--- config.mk ---
export PLATFORM = asap7
export DESIGN_NAME = boss_sprite_ctrl
export DESIGN_NICKNAME = d
export VERILOG_FILES = /design/src/rtl/boss_sprite_ctrl.sv
export SDC_FILE = /design/constraint.sdc
export NUM_CORES = 1
export LEC_CHECK = 0
export ABC_AREA = 1
export BUFFER_PORTS_ARGS = -buffer_cell BUFx3_ASAP7_75t_R
export CAP_MARGIN = 20
export CORE_MARGIN = 2
export CORE_UTILIZATION = 50
export CORNER = TC
export DETAILED_ROUTE_END_ITERATION = 8
export PLACE_DENSITY_LB_ADDON = 0.1
export SLEW_MARGIN = 20
export SYNTH_ARGS = -nofsm -noshare
export SYNTH_HDL_FRONTEND = slang
export SYNTH_SLANG_ARGS = --single-unit
--- constraint.sdc ---
# times in ps, capacitances in fF
create_clock -name clk -period 1480 [get_ports clk]
set_input_delay 148 -clock clk [delete_from_list [all_inputs] [get_ports clk]]
set_output_delay 148 -clock clk [all_outputs]
set_load 1 [all_outputs]
--- src/rtl/boss_sprite_ctrl.sv ---
// Boss sprite controller: hit points, horizontal patrol, explosion/dead/respawn sequencing and boss pixel layer.
// Optional hit flash: define BOSS_HIT_FLASH_EN.
//
// state      | meaning
// ST_ALIVE   | patrolling, takes hits, drawn from the sprite bitmap
// ST_EXPLODE | frozen, steps through BOOM_FRAMES explosion bitmaps on tick
// ST_DEAD    | not drawn, waits for revive or the respawn timer
module boss_sprite_ctrl #(
    parameter int          SPR_W         = 128,
    parameter int          SPR_H         = 128,
    parameter int          SCR_W         = 640,
    parameter int          X0            = 256,
    parameter int          Y0            = 0,
    parameter int          SPEED         = 2,
    parameter int          HP_MAX        = 8,
    parameter int          HP_W          = 4,
    parameter int          BOOM_FRAMES   = 4,
    parameter int          FRAME_TICKS   = 8,
    parameter int          RESPAWN_TICKS = 0,
    parameter logic [11:0] TRANSP        = 12'hFFF,
    parameter int          ADDR_W        = 18
) (
    input  logic              clk,
    input  logic              rst,
    input  logic              tick,
    input  logic [9:0]        x,
    input  logic [9:0]        y,
    input  logic              hit,
    input  logic              revive,
    output logic [ADDR_W-1:0] rom_addr,
    input  logic [11:0]       rom_rgb,
    output logic [9:0]        boss_x,
    output logic [9:0]        boss_y,
    output logic [11:0]       rgb,
    output logic              pixel_en,
    output logic              alive,
    output logic [HP_W-1:0]   hp,
    output logic              killed
);
    typedef enum logic [1:0] {ST_ALIVE, ST_EXPLODE, ST_DEAD} state_t;

    localparam int TW = (FRAME_TICKS > 1) ? $clog2(FRAME_TICKS) : 1;
    localparam int FW = $clog2(BOOM_FRAMES + 1);
    localparam int RW = (RESPAWN_TICKS > 1) ? $clog2(RESPAWN_TICKS) : 1;
    localparam logic [10:0]       X_MAX      = 11'(SCR_W - SPR_W);
    localparam logic [10:0]       STEP       = 11'(SPEED);
    localparam logic [TW-1:0]     TICK_LAST  = TW'(FRAME_TICKS - 1);
    localparam logic [FW-1:0]     FRAME_LAST = FW'(BOOM_FRAMES - 1);
    localparam logic [RW-1:0]     RESP_LAST  = RW'(RESPAWN_TICKS - 1);
    localparam logic [HP_W-1:0]   HP_FULL    = HP_W'(HP_MAX);
    localparam logic [ADDR_W-1:0] FRAME_SZ   = ADDR_W'(SPR_W * SPR_H);

    state_t          state;
    logic            dir_left;
    logic [TW-1:0]   tick_cnt;
    logic [FW-1:0]   frame_idx;
    logic [RW-1:0]   resp_cnt;
    logic [10:0]     x_right;
    logic [9:0]      x_left;
    logic            respawn;

    assign x_right = {1'b0, boss_x} + STEP;
    assign x_left  = boss_x - 10'(SPEED);
    assign boss_y  = 10'(Y0);
    assign respawn = revive || (RESPAWN_TICKS > 0 && tick && resp_cnt == RESP_LAST);

    always_ff @(posedge clk or posedge rst) begin
        if (rst) begin
            state     <= ST_ALIVE;
            boss_x    <= 10'(X0);
            dir_left  <= 1'b0;
            hp        <= HP_FULL;
            tick_cnt  <= '0;
            frame_idx <= '0;
            resp_cnt  <= '0;
            alive     <= 1'b1;
            killed    <= 1'b0;
        end else begin
            killed <= 1'b0;
            case (state)
                ST_ALIVE: begin
                    if (tick) begin
                        if (dir_left) begin
                            if ({1'b0, boss_x} <= STEP) begin
                                boss_x   <= '0;
                                dir_left <= 1'b0;
                            end else begin
                                boss_x <= x_left;
                            end
                        end else if (x_right >= X_MAX) begin
                            boss_x   <= X_MAX[9:0];
                            dir_left <= 1'b1;
                        end else begin
                            boss_x <= x_right[9:0];
                        end
                    end
                    if (hit) begin
                        if (hp > HP_W'(1)) begin
                            hp <= hp - HP_W'(1);
                        end else begin
                            hp        <= '0;
                            killed    <= 1'b1;
                            alive     <= 1'b0;
                            state     <= ST_EXPLODE;
                            tick_cnt  <= '0;
                            frame_idx <= '0;
                        end
                    end
                end
                ST_EXPLODE: begin
                    if (tick) begin
                        if (tick_cnt == TICK_LAST) begin
                            tick_cnt  <= '0;
                            frame_idx <= frame_idx + FW'(1);
                            if (frame_idx == FRAME_LAST) begin
                                state    <= ST_DEAD;
                                resp_cnt <= '0;
                            end
                        end else begin
                            tick_cnt <= tick_cnt + TW'(1);
                        end
                    end
                end
                ST_DEAD: begin
                    // revive takes priority over a coincident tick, so no motion on the respawn edge
                    if (respawn) begin
                        state     <= ST_ALIVE;
                        alive     <= 1'b1;
                        boss_x    <= 10'(X0);
                        dir_left  <= 1'b0;
                        hp        <= HP_FULL;
                        tick_cnt  <= '0;
                        frame_idx <= '0;
                    end else if (RESPAWN_TICKS > 0 && tick) begin
                        resp_cnt <= resp_cnt + RW'(1);
                    end
                end
                default: state <= ST_ALIVE;
            endcase
        end
    end

    logic flash_on;
`ifdef BOSS_HIT_FLASH_EN
    localparam logic [2:0] FLASH_TICKS = 3'd4;
    logic [2:0] flash_cnt;

    always_ff @(posedge clk or posedge rst) begin
        if (rst) begin
            flash_cnt <= '0;
        end else if (state == ST_ALIVE && hit) begin
            flash_cnt <= (hp > HP_W'(1)) ? FLASH_TICKS : 3'd0;
        end else if (tick && flash_cnt != 3'd0) begin
            flash_cnt <= flash_cnt - 3'd1;
        end
    end
    assign flash_on = (flash_cnt != 3'd0) && (state == ST_ALIVE);
`else
    assign flash_on = 1'b0;
`endif

    logic [9:0]  col, row;
    logic [10:0] x_end, y_end;
    logic        in_box, in_box_d, visible_d, inv_d;

    assign col    = x - boss_x;
    assign row    = y - boss_y;
    assign x_end  = {1'b0, boss_x} + 11'(SPR_W);
    assign y_end  = {1'b0, boss_y} + 11'(SPR_H);
    assign in_box = (x >= boss_x) && ({1'b0, x} < x_end) && (y >= boss_y) && ({1'b0, y} < y_end);

    // explosion bitmaps follow the sprite bitmap in the ROM, one SPR_W*SPR_H block per frame
    assign rom_addr = ADDR_W'(row) * ADDR_W'(SPR_W) + ADDR_W'(col)
                    + ((state == ST_EXPLODE) ? (ADDR_W'(frame_idx) * FRAME_SZ + FRAME_SZ) : '0);

    always_ff @(posedge clk or posedge rst) begin
        if (rst) begin
            in_box_d  <= 1'b0;
            visible_d <= 1'b0;
            inv_d     <= 1'b0;
        end else begin
            in_box_d  <= in_box;
            visible_d <= (state != ST_DEAD);
            inv_d     <= flash_on;
        end
    end

    assign pixel_en = in_box_d & visible_d & (rom_rgb != TRANSP);
    assign rgb      = !pixel_en ? 12'h000 : (inv_d ? ~rom_rgb : rom_rgb);
endmodule

==> results of run 1 <==
## sequential cells by signal, summed over array words and instances, names as in the netlist
| signal | flops |
|---|---|
| tick_cnt | 3 |
| frame_idx | 3 |
| in_box_d | 1 |
| killed | 1 |
| dir_left | 1 |
| state | 2 |
| visible_d | 1 |
| hp | 4 |
| boss_x | 9 |
| alive | 1 |
## synthesized netlist by cell type, types with 4 or more instances
master,instances
AO21x1,18
AND2x2,28
OAI22x1,7
AOI22x1,5
BUFx3,5
XOR2x2,26
AND3x1,10
OR3x1,6
FAx1,4
AOI21x1,14
INVx1,59
OA21x2,10
OAI21x1,16
NAND2x1,27
NOR2x1,38
DFFASRHQNx1,26
BUFx2,14
XNOR2x2,7
## stage by stage
step | cell area (µm²) | utilization | setup slack [ps]
final | 50.9 | 0.633 | 738
after global routing | 50.9 | 0.633 | 704
after CTS | 50.9 | 0.633 | 736
after detailed placement | 50.5 | 0.628 | 756
after global placement | 50.5 | 0.628 | 765
after floorplan | 43.2 | - | 827
## critical path, cell delays in order, from the launching register on
cell and delay (ps):
DFFASRHQNx1 110, NAND2x1 45, OAI21x1 25, AOI21x1 27
NOR2x1 16, OAI21x1 18, FAx1 63, INVx1 21
NAND2x1 21, AND2x2 26, INVx1 10, OAI21x1 12
AOI21x1 33, NAND2x2 22, FAx1 28, XNOR2x2 42
BUFx3 18
## layout make-up
class	instances	area, µm²	area share
Multi-Input combinational cell	243	27.2	0.536
Tap cell	66	1.92	0.0378
Clock buffer	4	0.394	0.00774
Tie cell	38	1.66	0.0327
Inverter	61	2.70	0.0530
Sequential cell	26	9.86	0.194
Timing Repair Buffer	81	7.09	0.139
## metal layers
metal / vias to the layer above / wire, µm / track usage
M1: 1259 / - / -
M2: 1677 / 383 / 0.149
M3: 174 / 372 / 0.108
M4: 36 / 90 / 0.0247
M5: 0 / 28 / 0.0124
M6: 0 / 0 / 0
M7: - / 0 / 0
## power groups by stage
stage / logic [mW] / registers, mW / clock network [mW]
2_1_floorplan: 0.133 / 0.0374 / 0
3_3_place_gp: 0.157 / 0.0454 / 0
3_5_place_dp: 0.158 / 0.0456 / 0
4_1_cts: 0.158 / 0.0448 / 0.0107
5_1_grt: 0.165 / 0.0459 / 0.0114
6_report: 0.157 / 0.0447 / 0.0107
## logic make-up (layout without fill, tap and decap cells)
| kind of cell | Yosys count | count (layout) | share of synthesized area |
|---|---|---|---|
| other | 2 | 38 | 0.00210 |
| AOI/OAI and AO/OA | 78 | 78 | 0.215 |
| and+or+nand+nor | 124 | 124 | 0.278 |
| DFF | 26 | 26 | 0.237 |
| xor gates and xnor gates | 36 | 36 | 0.140 |
| buffers and inverters | 82 | 146 | 0.106 |
| adders and majority gates | 5 | 5 | 0.0228 |
## worst paths after layout
kind | to | slack (ps) | cells after the start
max reg2reg | in_box_d$_DFF_PP0_ | 1120 | 9
min reg2reg | hp[3]$_DFFE_PP1P_ | 54 | 1
max | rom_addr[15] | 738 | 16
max in group asynchronous | hp[3]$_DFFE_PP1P_ | 1311 | 3
min | hp[3]$_DFFE_PP1P_ | 54 | 1
min in group asynchronous | in_box_d$_DFF_PP0_ | 118 | 3
==> flow_summary.json, run 1 <==
{
  "nets": 495,
  "critPathArrivalTime_ps": 594,
  "hold_class": "register to register",
  "h-tree-depth": 1,
  "grt_max_degree": 27,
  "gp_congestion": 0.535,
  "p_sw_frac": 0.463,
  "p_comb_frac": 0.739,
  "worst_slew_pin_slew_ps": 114,
  "area_growth_pct": 22.3,
  "io_buffers": 80,
  "tns_ps": 0,
  "hp-start": "hp[3]$_DFFE_PP1P_",
  "async_reset_ff_frac": 1.00,
  "postCtsSetupBuffers": 0,
  "power_switching_mw": 0.0982,
  "peakVddDrop_mv": 0.830,
  "yosysTopAreaCellShare": 0.237,
  "vias": 3146,
  "fin_worst_skew_ps": 5.45,
  "clock_path_buffers": 2,
  "hold_violations": 0,
  "synthCells": 353,
  "cts_tree": "done",
  "cp.required_ps": 1332,
  "grt-ovfl-total": 0,
  "hpwl_um": 754,
  "maxSlewViolCount": 0,
  "p_per_area_mw_per_mm2": 4170,
  "die-area_um2": 172,
  "worst_setup_path_start_kind": "register",
  "synth_warnings": 1,
  "cap_viol_max_count": 0,
  "placementRows": 33,
  "cts_made_buffers": 3,
  "finalSetupViolations": 0,
  "clk_latency_ps": 52,
  "firstDrtPassIters": 2,
  "synth_seq_cells": 26,
  "whs_ps": 54.1,
  "yosysSeqAreaShare": 0.237,
  "final_cell_mix": "81 x BUFx3, 59 x INVx1, 38 x NOR2x1",
  "crit_type": "register to output port",
  "num-fill-cells": 503,
  "cp-end-kind": "output port",
  "grt_pass1_vias": 2881,
  "clkTransAtPathRegs_ps": 45,
  "crit_fanout": 11,
  "root_buffer": "BUFx2",
  "cts.repair.resized": 0,
  "fp.dieW_um": 13.1,
  "gr-usage-all-layers": 0.0604,
  "drive_gt1_frac": 0.366,
  "crit_path_start": "boss_x[4]$_DFFE_PP0P_",
  "slew-limit-headroom": 0.642,
  "layout_commonest_cell": "BUFx3",
  "ys_top_cells_by_area": "DFFASRHQNx1 24%, XOR2x2 10%, NOR2x1 8.0%",
  "clockPowerShare": 0.050,
  "timing.rr.start": "boss_x[4]$_DFFE_PP0P_",
  "seqPwrFrac": 0.211,
  "start_util": 0.518,
  "min_period_over_period": 0.501,
  "dp.cells": 515,
  "total_leakage_power_nw": 38.1,
  "synth_ff_type": "DFFASRHQNx1",
  "antenna_cells": 0,
  "rsz0062_at_grt": "no",
  "fmaxAchievable_mhz": 1350,
  "ant_nets": 0,
  "min_period_ps": 742,
  "wl_um": 874,
  "syn_area_um2": 41.6,
  "die_h_um": 13.1,
  "drc": 0,
  "design.core.area_um2": 80.4,
  "grt_pass1_wl_mm": 1.43,
  "hold_buffers": 0,
  "yosys.area.top_type": "DFFASRHQNx1",
  "via_per_inst": 6.06,
  "clock_sinks": 26,
  "synth.distinct_cells": 37,
  "avgRoutedWirePerCell_um": 1.68,
  "syn-mean-instance-area_um2": 0.118,
  "p_total_mw": 0.212,
  "p_int_mw": 0.114,
  "first_iter_violations": 60,
  "io_pins": 94,
  "status": "complete, no violations",
  "final_cell_count_no_fill": 519
}
(Power assumes the default switching activity.)
==> inputs of run 2 (changes only) <==
--- a/config.mk
+++ b/config.mk
@@ -9,7 +9,7 @@
 export BUFFER_PORTS_ARGS = -buffer_cell BUFx3_ASAP7_75t_R
 export CAP_MARGIN = 20
 export CORE_MARGIN = 2
-export CORE_UTILIZATION = 50
+export CORE_UTILIZATION = 49
 export CORNER = TC
 export DETAILED_ROUTE_END_ITERATION = 8
 export PLACE_DENSITY_LB_ADDON = 0.1
==> constraint.sdc (replaced) <==
# times in ps, capacitances in fF
create_clock -name clk -period 610 [get_ports clk]
set_input_delay 61 -clock clk [delete_from_list [all_inputs] [get_ports clk]]
set_output_delay 61 -clock clk [all_outputs]
set_load 1 [all_outputs]
==> flow_summary.json, run 2 (synthesized netlist as in run 1, its figures left out) <==
{
  "wl_m2_um": 393,
  "final_cell_area_um2": 51.5,
  "total_leakage_power_nw": 38.9,
  "layout_commonest_cell": "BUFx3",
  "pre_cts_slack_ps": 56.5,
  "min_period_over_period": 0.955,
  "clk_latency_ps": 54,
  "h-tree-depth": 1,
  "timing.rr.start": "boss_x[2]$_DFFE_PP0P_",
  "crit_fanout": 4,
  "design.core.area_um2": 81.3,
  "antenna_cells": 0,
  "top_register": "boss_x",
  "timing.rr.end": "boss_x[2]$_DFFE_PP0P_",
  "min_period_ps": 583,
  "grt_pass1_vias": 3003,
  "finalSetupViolations": 0,
  "crit_path_cell_trace": "BUFx3, NOR2x1, OAI21x1, AOI21x1, NOR2x1, OAI21x1, FAx1, INVx1, NAND2x1, AND2x2, INVx1, OAI21x1, AOI21x1, NAND2x2, FAx1, XNOR2x2, BUFx3",
  "start_util": 0.512,
  "setup_slack_ps": 27.4,
  "nets": 503,
  "worst_hold_path.endpoint": "dir_left$_DFFE_PP0P_",
  "worst_setup_path_start_kind": "register",
  "final_util": 0.633,
  "via_per_inst": 5.98,
  "rsz0062_at_grt": "no",
  "hold_class": "input port to register",
  "io_pins": 94,
  "largest_reg_flops": 9,
  "cp-end-kind": "output port",
  "route.m4.wl_um": 86,
  "grt_max_degree": 27,
  "area_growth_pct": 23.7,
  "fin_worst_skew_ps": 5.87,
  "whs_ps": 25.5,
  "cp_num_buf_inv": 4,
  "grt_pass1_wl_mm": 1.46,
  "critPathArrivalTime_ps": 522,
  "cp.required_ps": 549,
  "hold_buffers": 0,
  "worst_slew_pin_slew_ps": 114,
  "hold_violations": 0,
  "cts_tree": "done",
  "p_total_mw": 0.523,
  "wl_m3_um": 393,
  "firstDrtPassIters": 3,
  "maxSlewViolCount": 0,
  "dpl_cell_area_um2": 50.7,
  "wl_um": 913,
  "final_cell_mix": "89 x BUFx3, 59 x INVx1, 38 x NOR2x1",
  "drive_gt1_frac": 0.377,
  "slowest_stage": "DFFASRHQNx1",
  "grt-ovfl-total": 0,
  "cpPeakStageDelay_ps": 82,
  "first_iter_violations": 49,
  "p_per_area_mw_per_mm2": 10200,
  "hpwl_um": 792,
  "hp-start": "tick",
  "status": "complete, no violations",
  "die_h_um": 13.2,
  "peakVddDrop_mv": 2.22,
  "largestRegisters": "boss_x x9, hp x4",
  "cap_viol_max_count": 0,
  "crit_path_frequent_cell": "OAI21x1",
  "clock_path_buffers": 2,
  "dp.cells": 518,
  "avgRoutedWirePerCell_um": 1.73,
  "ant_nets": 0,
  "gr-usage-all-layers": 0.0618,
  "clkTransAtPathRegs_ps": 47,
  "cts_made_buffers": 3,
  "min_path_cells": 2,
  "vias": 3154,
  "placementRows": 33,
  "drc": 0,
  "gp_congestion": 0.564,
  "slew-limit-headroom": 0.642,
  "fp.dieW_um": 13.2,
  "root_buffer": "BUFx2",
  "final_cell_count_no_fill": 527,
  "io_buffers": 80,
  "crit_type": "register to output port",
  "path_delay_family": "compound AO/OA/AOI/OAI gates",
  "reg2reg_depth": 11,
  "fmaxAchievable_mhz": 1720,
  "reg2reg_slack_ps": 238,
  "die-area_um2": 175,
  "tns_ps": 0,
  "clock_sinks": 26
}
run 2: worst max-delay path by stage:
stage,start,end,slack [ps],depth (start not counted)
detailed placement,boss_x[4]$_DFFE_PP0P_,rom_addr[15],57,16
finish,boss_x[4]$_DFFE_PP0P_,rom_addr[15],27,17
global route,boss_x[4]$_DFFE_PP0P_,rom_addr[15],0.6,16
global placement,boss_x[4]$_DFFE_PP0P_,rom_addr[15],63,16
floorplan,boss_x[4]$_DFFE_PP0P_,rom_addr[15],94,16
CTS,boss_x[4]$_DFFE_PP0P_,rom_addr[15],13,17
run 2: final cells by class:
cell class	count	area (µm²)
Tie cell	38	1.66
Clock buffer	3	0.219
Timing Repair Buffer	89	7.79
Clock inverter	1	0.0729
Multi-Input combinational cell	243	27.2
Fill cell	485	29.9
Tap cell	66	1.92
Sequential cell	26	9.86
Inverter	61	2.70
run 2: report_power, final:
part           switching, mW  internal [mW]  total [mW]
registers             0.0265         0.0751       0.102
logic                  0.199          0.200       0.399
clock network         0.0161        0.00585      0.0220
total                  0.242          0.281       0.523
run 2: timing repair:
action / 4_1_cts / 5_1_grt
endpoints found under the setup margin: 1 / 3
pin swaps: 2 / 1
setup buffers: 4 / 1
gates resized for setup: 0 / 0
run 2: layer usage:
metal | up-vias | GRT usage | share of wire
M3 | 167 | 0.113 | 0.43
M2 | 1667 | 0.147 | 0.43
M5 | 0 | 0.0183 | 0.043
M1 | 1276 | - | -
M6 | 0 | 0 | 0
M4 | 44 | 0.0226 | 0.094
M7 | - | 0 | 0
==> inputs of run 3 (changes only) <==
--- a/config.mk
+++ b/config.mk
@@ -5,11 +5,11 @@
 export SDC_FILE = /design/constraint.sdc
 export NUM_CORES = 1
 export LEC_CHECK = 0
-export ABC_AREA = 1
+export ABC_CLOCK_PERIOD_IN_PS = 610
 export BUFFER_PORTS_ARGS = -buffer_cell BUFx3_ASAP7_75t_R
 export CAP_MARGIN = 20
 export CORE_MARGIN = 2
-export CORE_UTILIZATION = 49
+export CORE_UTILIZATION = 42
 export CORNER = TC
 export DETAILED_ROUTE_END_ITERATION = 8
 export PLACE_DENSITY_LB_ADDON = 0.1
==> flow_summary.json, run 3 <==
{
  "layout_commonest_cell": "BUFx3",
  "placementRows": 36,
  "clock_sinks": 26,
  "nets": 502,
  "post-synth-top-count-cell": "INVx1",
  "fp.dieW_um": 14.0,
  "avgRoutedWirePerCell_um": 1.85,
  "fin_worst_skew_ps": 6.04,
  "area_growth_pct": 24.1,
  "slew-limit-headroom": 0.636,
  "largest_reg_flops": 9,
  "final_util": 0.543,
  "die_h_um": 14.0,
  "cap_viol_max_count": 0,
  "design.core.area_um2": 96.6,
  "violations": "setup timing",
  "die-area_um2": 197,
  "min_period_ps": 633,
  "tns_ps": -34.5,
  "cts_tree": "done",
  "synth.distinct_cells": 43,
  "p_total_mw": 0.359,
  "grt_pass1_vias": 3071,
  "synth_warnings": 1,
  "critPathArrivalTime_ps": 572,
  "cp.required_ps": 549,
  "hold_violations": 0,
  "synth_ff_type": "DFFASRHQNx1",
  "final_cell_area_um2": 52.5,
  "fmaxAchievable_mhz": 1580,
  "final_cell_mix": "97 x BUFx3, 46 x INVx1, 28 x AND2x2",
  "ant_nets": 0,
  "top_register": "boss_x",
  "grt-ovfl-total": 0,
  "first_iter_violations": 73,
  "maxSlewViolCount": 0,
  "syn-mean-instance-area_um2": 0.120,
  "worst_setup_path_start_kind": "register",
  "dpl_cell_area_um2": 51.3,
  "grt_max_degree": 27,
  "yosys.area.top_type": "DFFASRHQNx1",
  "hold_class": "input port to asynchronous set/reset pin",
  "worst_slew_pin_slew_ps": 116,
  "start_util": 0.438,
  "drive_gt1_frac": 0.470,
  "status": "finished with violations",
  "largestRegisters": "boss_x x9, hp x4",
  "via_per_inst": 6.56,
  "cp-end-kind": "output port",
  "clock_path_buffers": 2,
  "vias": 3489,
  "synthCells": 351,
  "rsz0062_at_grt": "yes",
  "finalSetupViolations": 3,
  "peakVddDrop_mv": 2.47,
  "synth_seq_cells": 26,
  "crit_type": "register to output port",
  "gr-usage-all-layers": 0.0582,
  "cts_made_buffers": 3,
  "clkTransAtPathRegs_ps": 47,
  "h-tree-depth": 1,
  "async_reset_ff_frac": 1.00,
  "ys_top_cells_by_area": "DFFASRHQNx1 23%, XNOR2x2 7.6%, AND2x2 5.8%",
  "hpwl_um": 799,
  "p_per_area_mw_per_mm2": 6850,
  "yosysSeqAreaShare": 0.233,
  "gp_congestion": 0.539,
  "clk_latency_ps": 53,
  "io_buffers": 80,
  "yosys-top-cells-count": "48 x INVx1, 28 x AND2x2, 27 x AO21x1",
  "grt_pass1_wl_mm": 1.55,
  "drc": 0,
  "firstDrtPassIters": 5,
  "setup_slack_ps": -23.2,
  "antenna_cells": 0,
  "crit_fanout": 3,
  "min_period_over_period": 1.04,
  "io_pins": 94,
  "root_buffer": "BUFx2",
  "syn_area_um2": 42.3,
  "num-fill-cells": 618,
  "wl_um": 984,
  "total_leakage_power_nw": 44.6,
  "yosysTopAreaCellShare": 0.233
}
[run 3: cell count changes after synthesis, moves of 10 or more]
cell     change
MAJx2       +10
XNOR2x2     +13
XOR2x2      -16
OAI21x1     -11
NAND2x1     -16
NOR2x1      -27
INVx1       -11
AOI21x1     -10
[run 3: power breakdown]
group          leakage, nW  switching, mW  internal (mW)
clock network        0.281         0.0160        0.00585
registers             4.19         0.0160         0.0603
logic                 40.2          0.114          0.147
total                 44.6          0.146          0.213
[run 3: final cells by class]
type / instances / area, µm² / share of cell area
Multi-Input combinational cell: 244 / 27.5 / 0.524
Tap cell: 72 / 2.10 / 0.0400
Clock buffer: 3 / 0.219 / 0.00417
Tie cell: 38 / 1.66 / 0.0317
Sequential cell: 26 / 9.86 / 0.188
Timing Repair Buffer: 100 / 8.92 / 0.170
Clock inverter: 1 / 0.0729 / 0.00139
Inverter: 48 / 2.13 / 0.0406
[run 3: path summary, 6_finish.rpt]
kind / start / end / slack, ps / cells past startpoint
worst min-delay path: rst / in_box_d$_DFF_PP0_ / 4 / 2
worst max register to register: boss_x[1]$_DFFE_PP0P_ / in_box_d$_DFF_PP0_ / 224 / 12
min in group clk: revive / state[1]$_DFFE_PP0P_ / 29 / 3
worst max-delay path: boss_x[1]$_DFFE_PP0P_ / rom_addr[15] / -23 / 17
max in group asynchronous: rst / alive$_DFFE_PP1P_ / 513 / 4
worst min register to register: tick_cnt[1]$_DFFE_PP0P_ / tick_cnt[1]$_DFFE_PP0P_ / 61 / 1
[run 3: repair_timing]
item	4_1_cts	5_1_grt
gates resized for setup	6	0
hold buffers	0	0
pin swaps	15	7
endpoints found under the hold margin	0	0
setup endpoints to repair	3	7
setup buffers	5	1
[run 3: worst max-delay path, stage by stage (launching register included)]
cell and delay, ps:
DFFASRHQNx1 68, OR2x2 28, MAJx2 31, OA21x2 28, MAJx2 29, MAJx2 28, INVx2 9, FAx1 51
INVx1 15, AND2x2 22, MAJx3 26, AO32x2 31, AND4x2 35, INVx2 9, FAx1 22, XNOR2x2 41
XNOR2x2 29, BUFx3 16
[run 3: kinds of logic after synthesis]
group	Yosys count	share of synthesized area
XOR/XNOR	30	0.114
other	2	0.00207
adder cells (fa/ha/maj)	16	0.0569
buffers and inverters	79	0.116
flip-flops	26	0.233
AO/OA/AOI/OAI	93	0.252
AND/OR/NAND/NOR	105	0.227
[run 3: metrics by stage]
stage / instances / hold WS [ps] / setup slack (ps)
final: 532 / 4.25 / -23.2
after global routing: 532 / 1.00 / -43.3
after CTS: 530 / 28.1 / -32.9
after detailed placement: 521 / 64.7 / 9.90
after global placement: 521 / 64.3 / 11.3
after floorplan: 387 / 60.3 / 20.7
[run 3: per-layer routing]
metal  GRT usage  vias up  wire length [µm]  share of wire
M1             -     1369                 -              -
M2         0.147     1876               434           0.44
M3         0.106      206               433           0.44
M4        0.0189       38                90          0.091
M5        0.0117        0                26          0.026
M6             0        0                 0              0
M7             0        -                 0              0
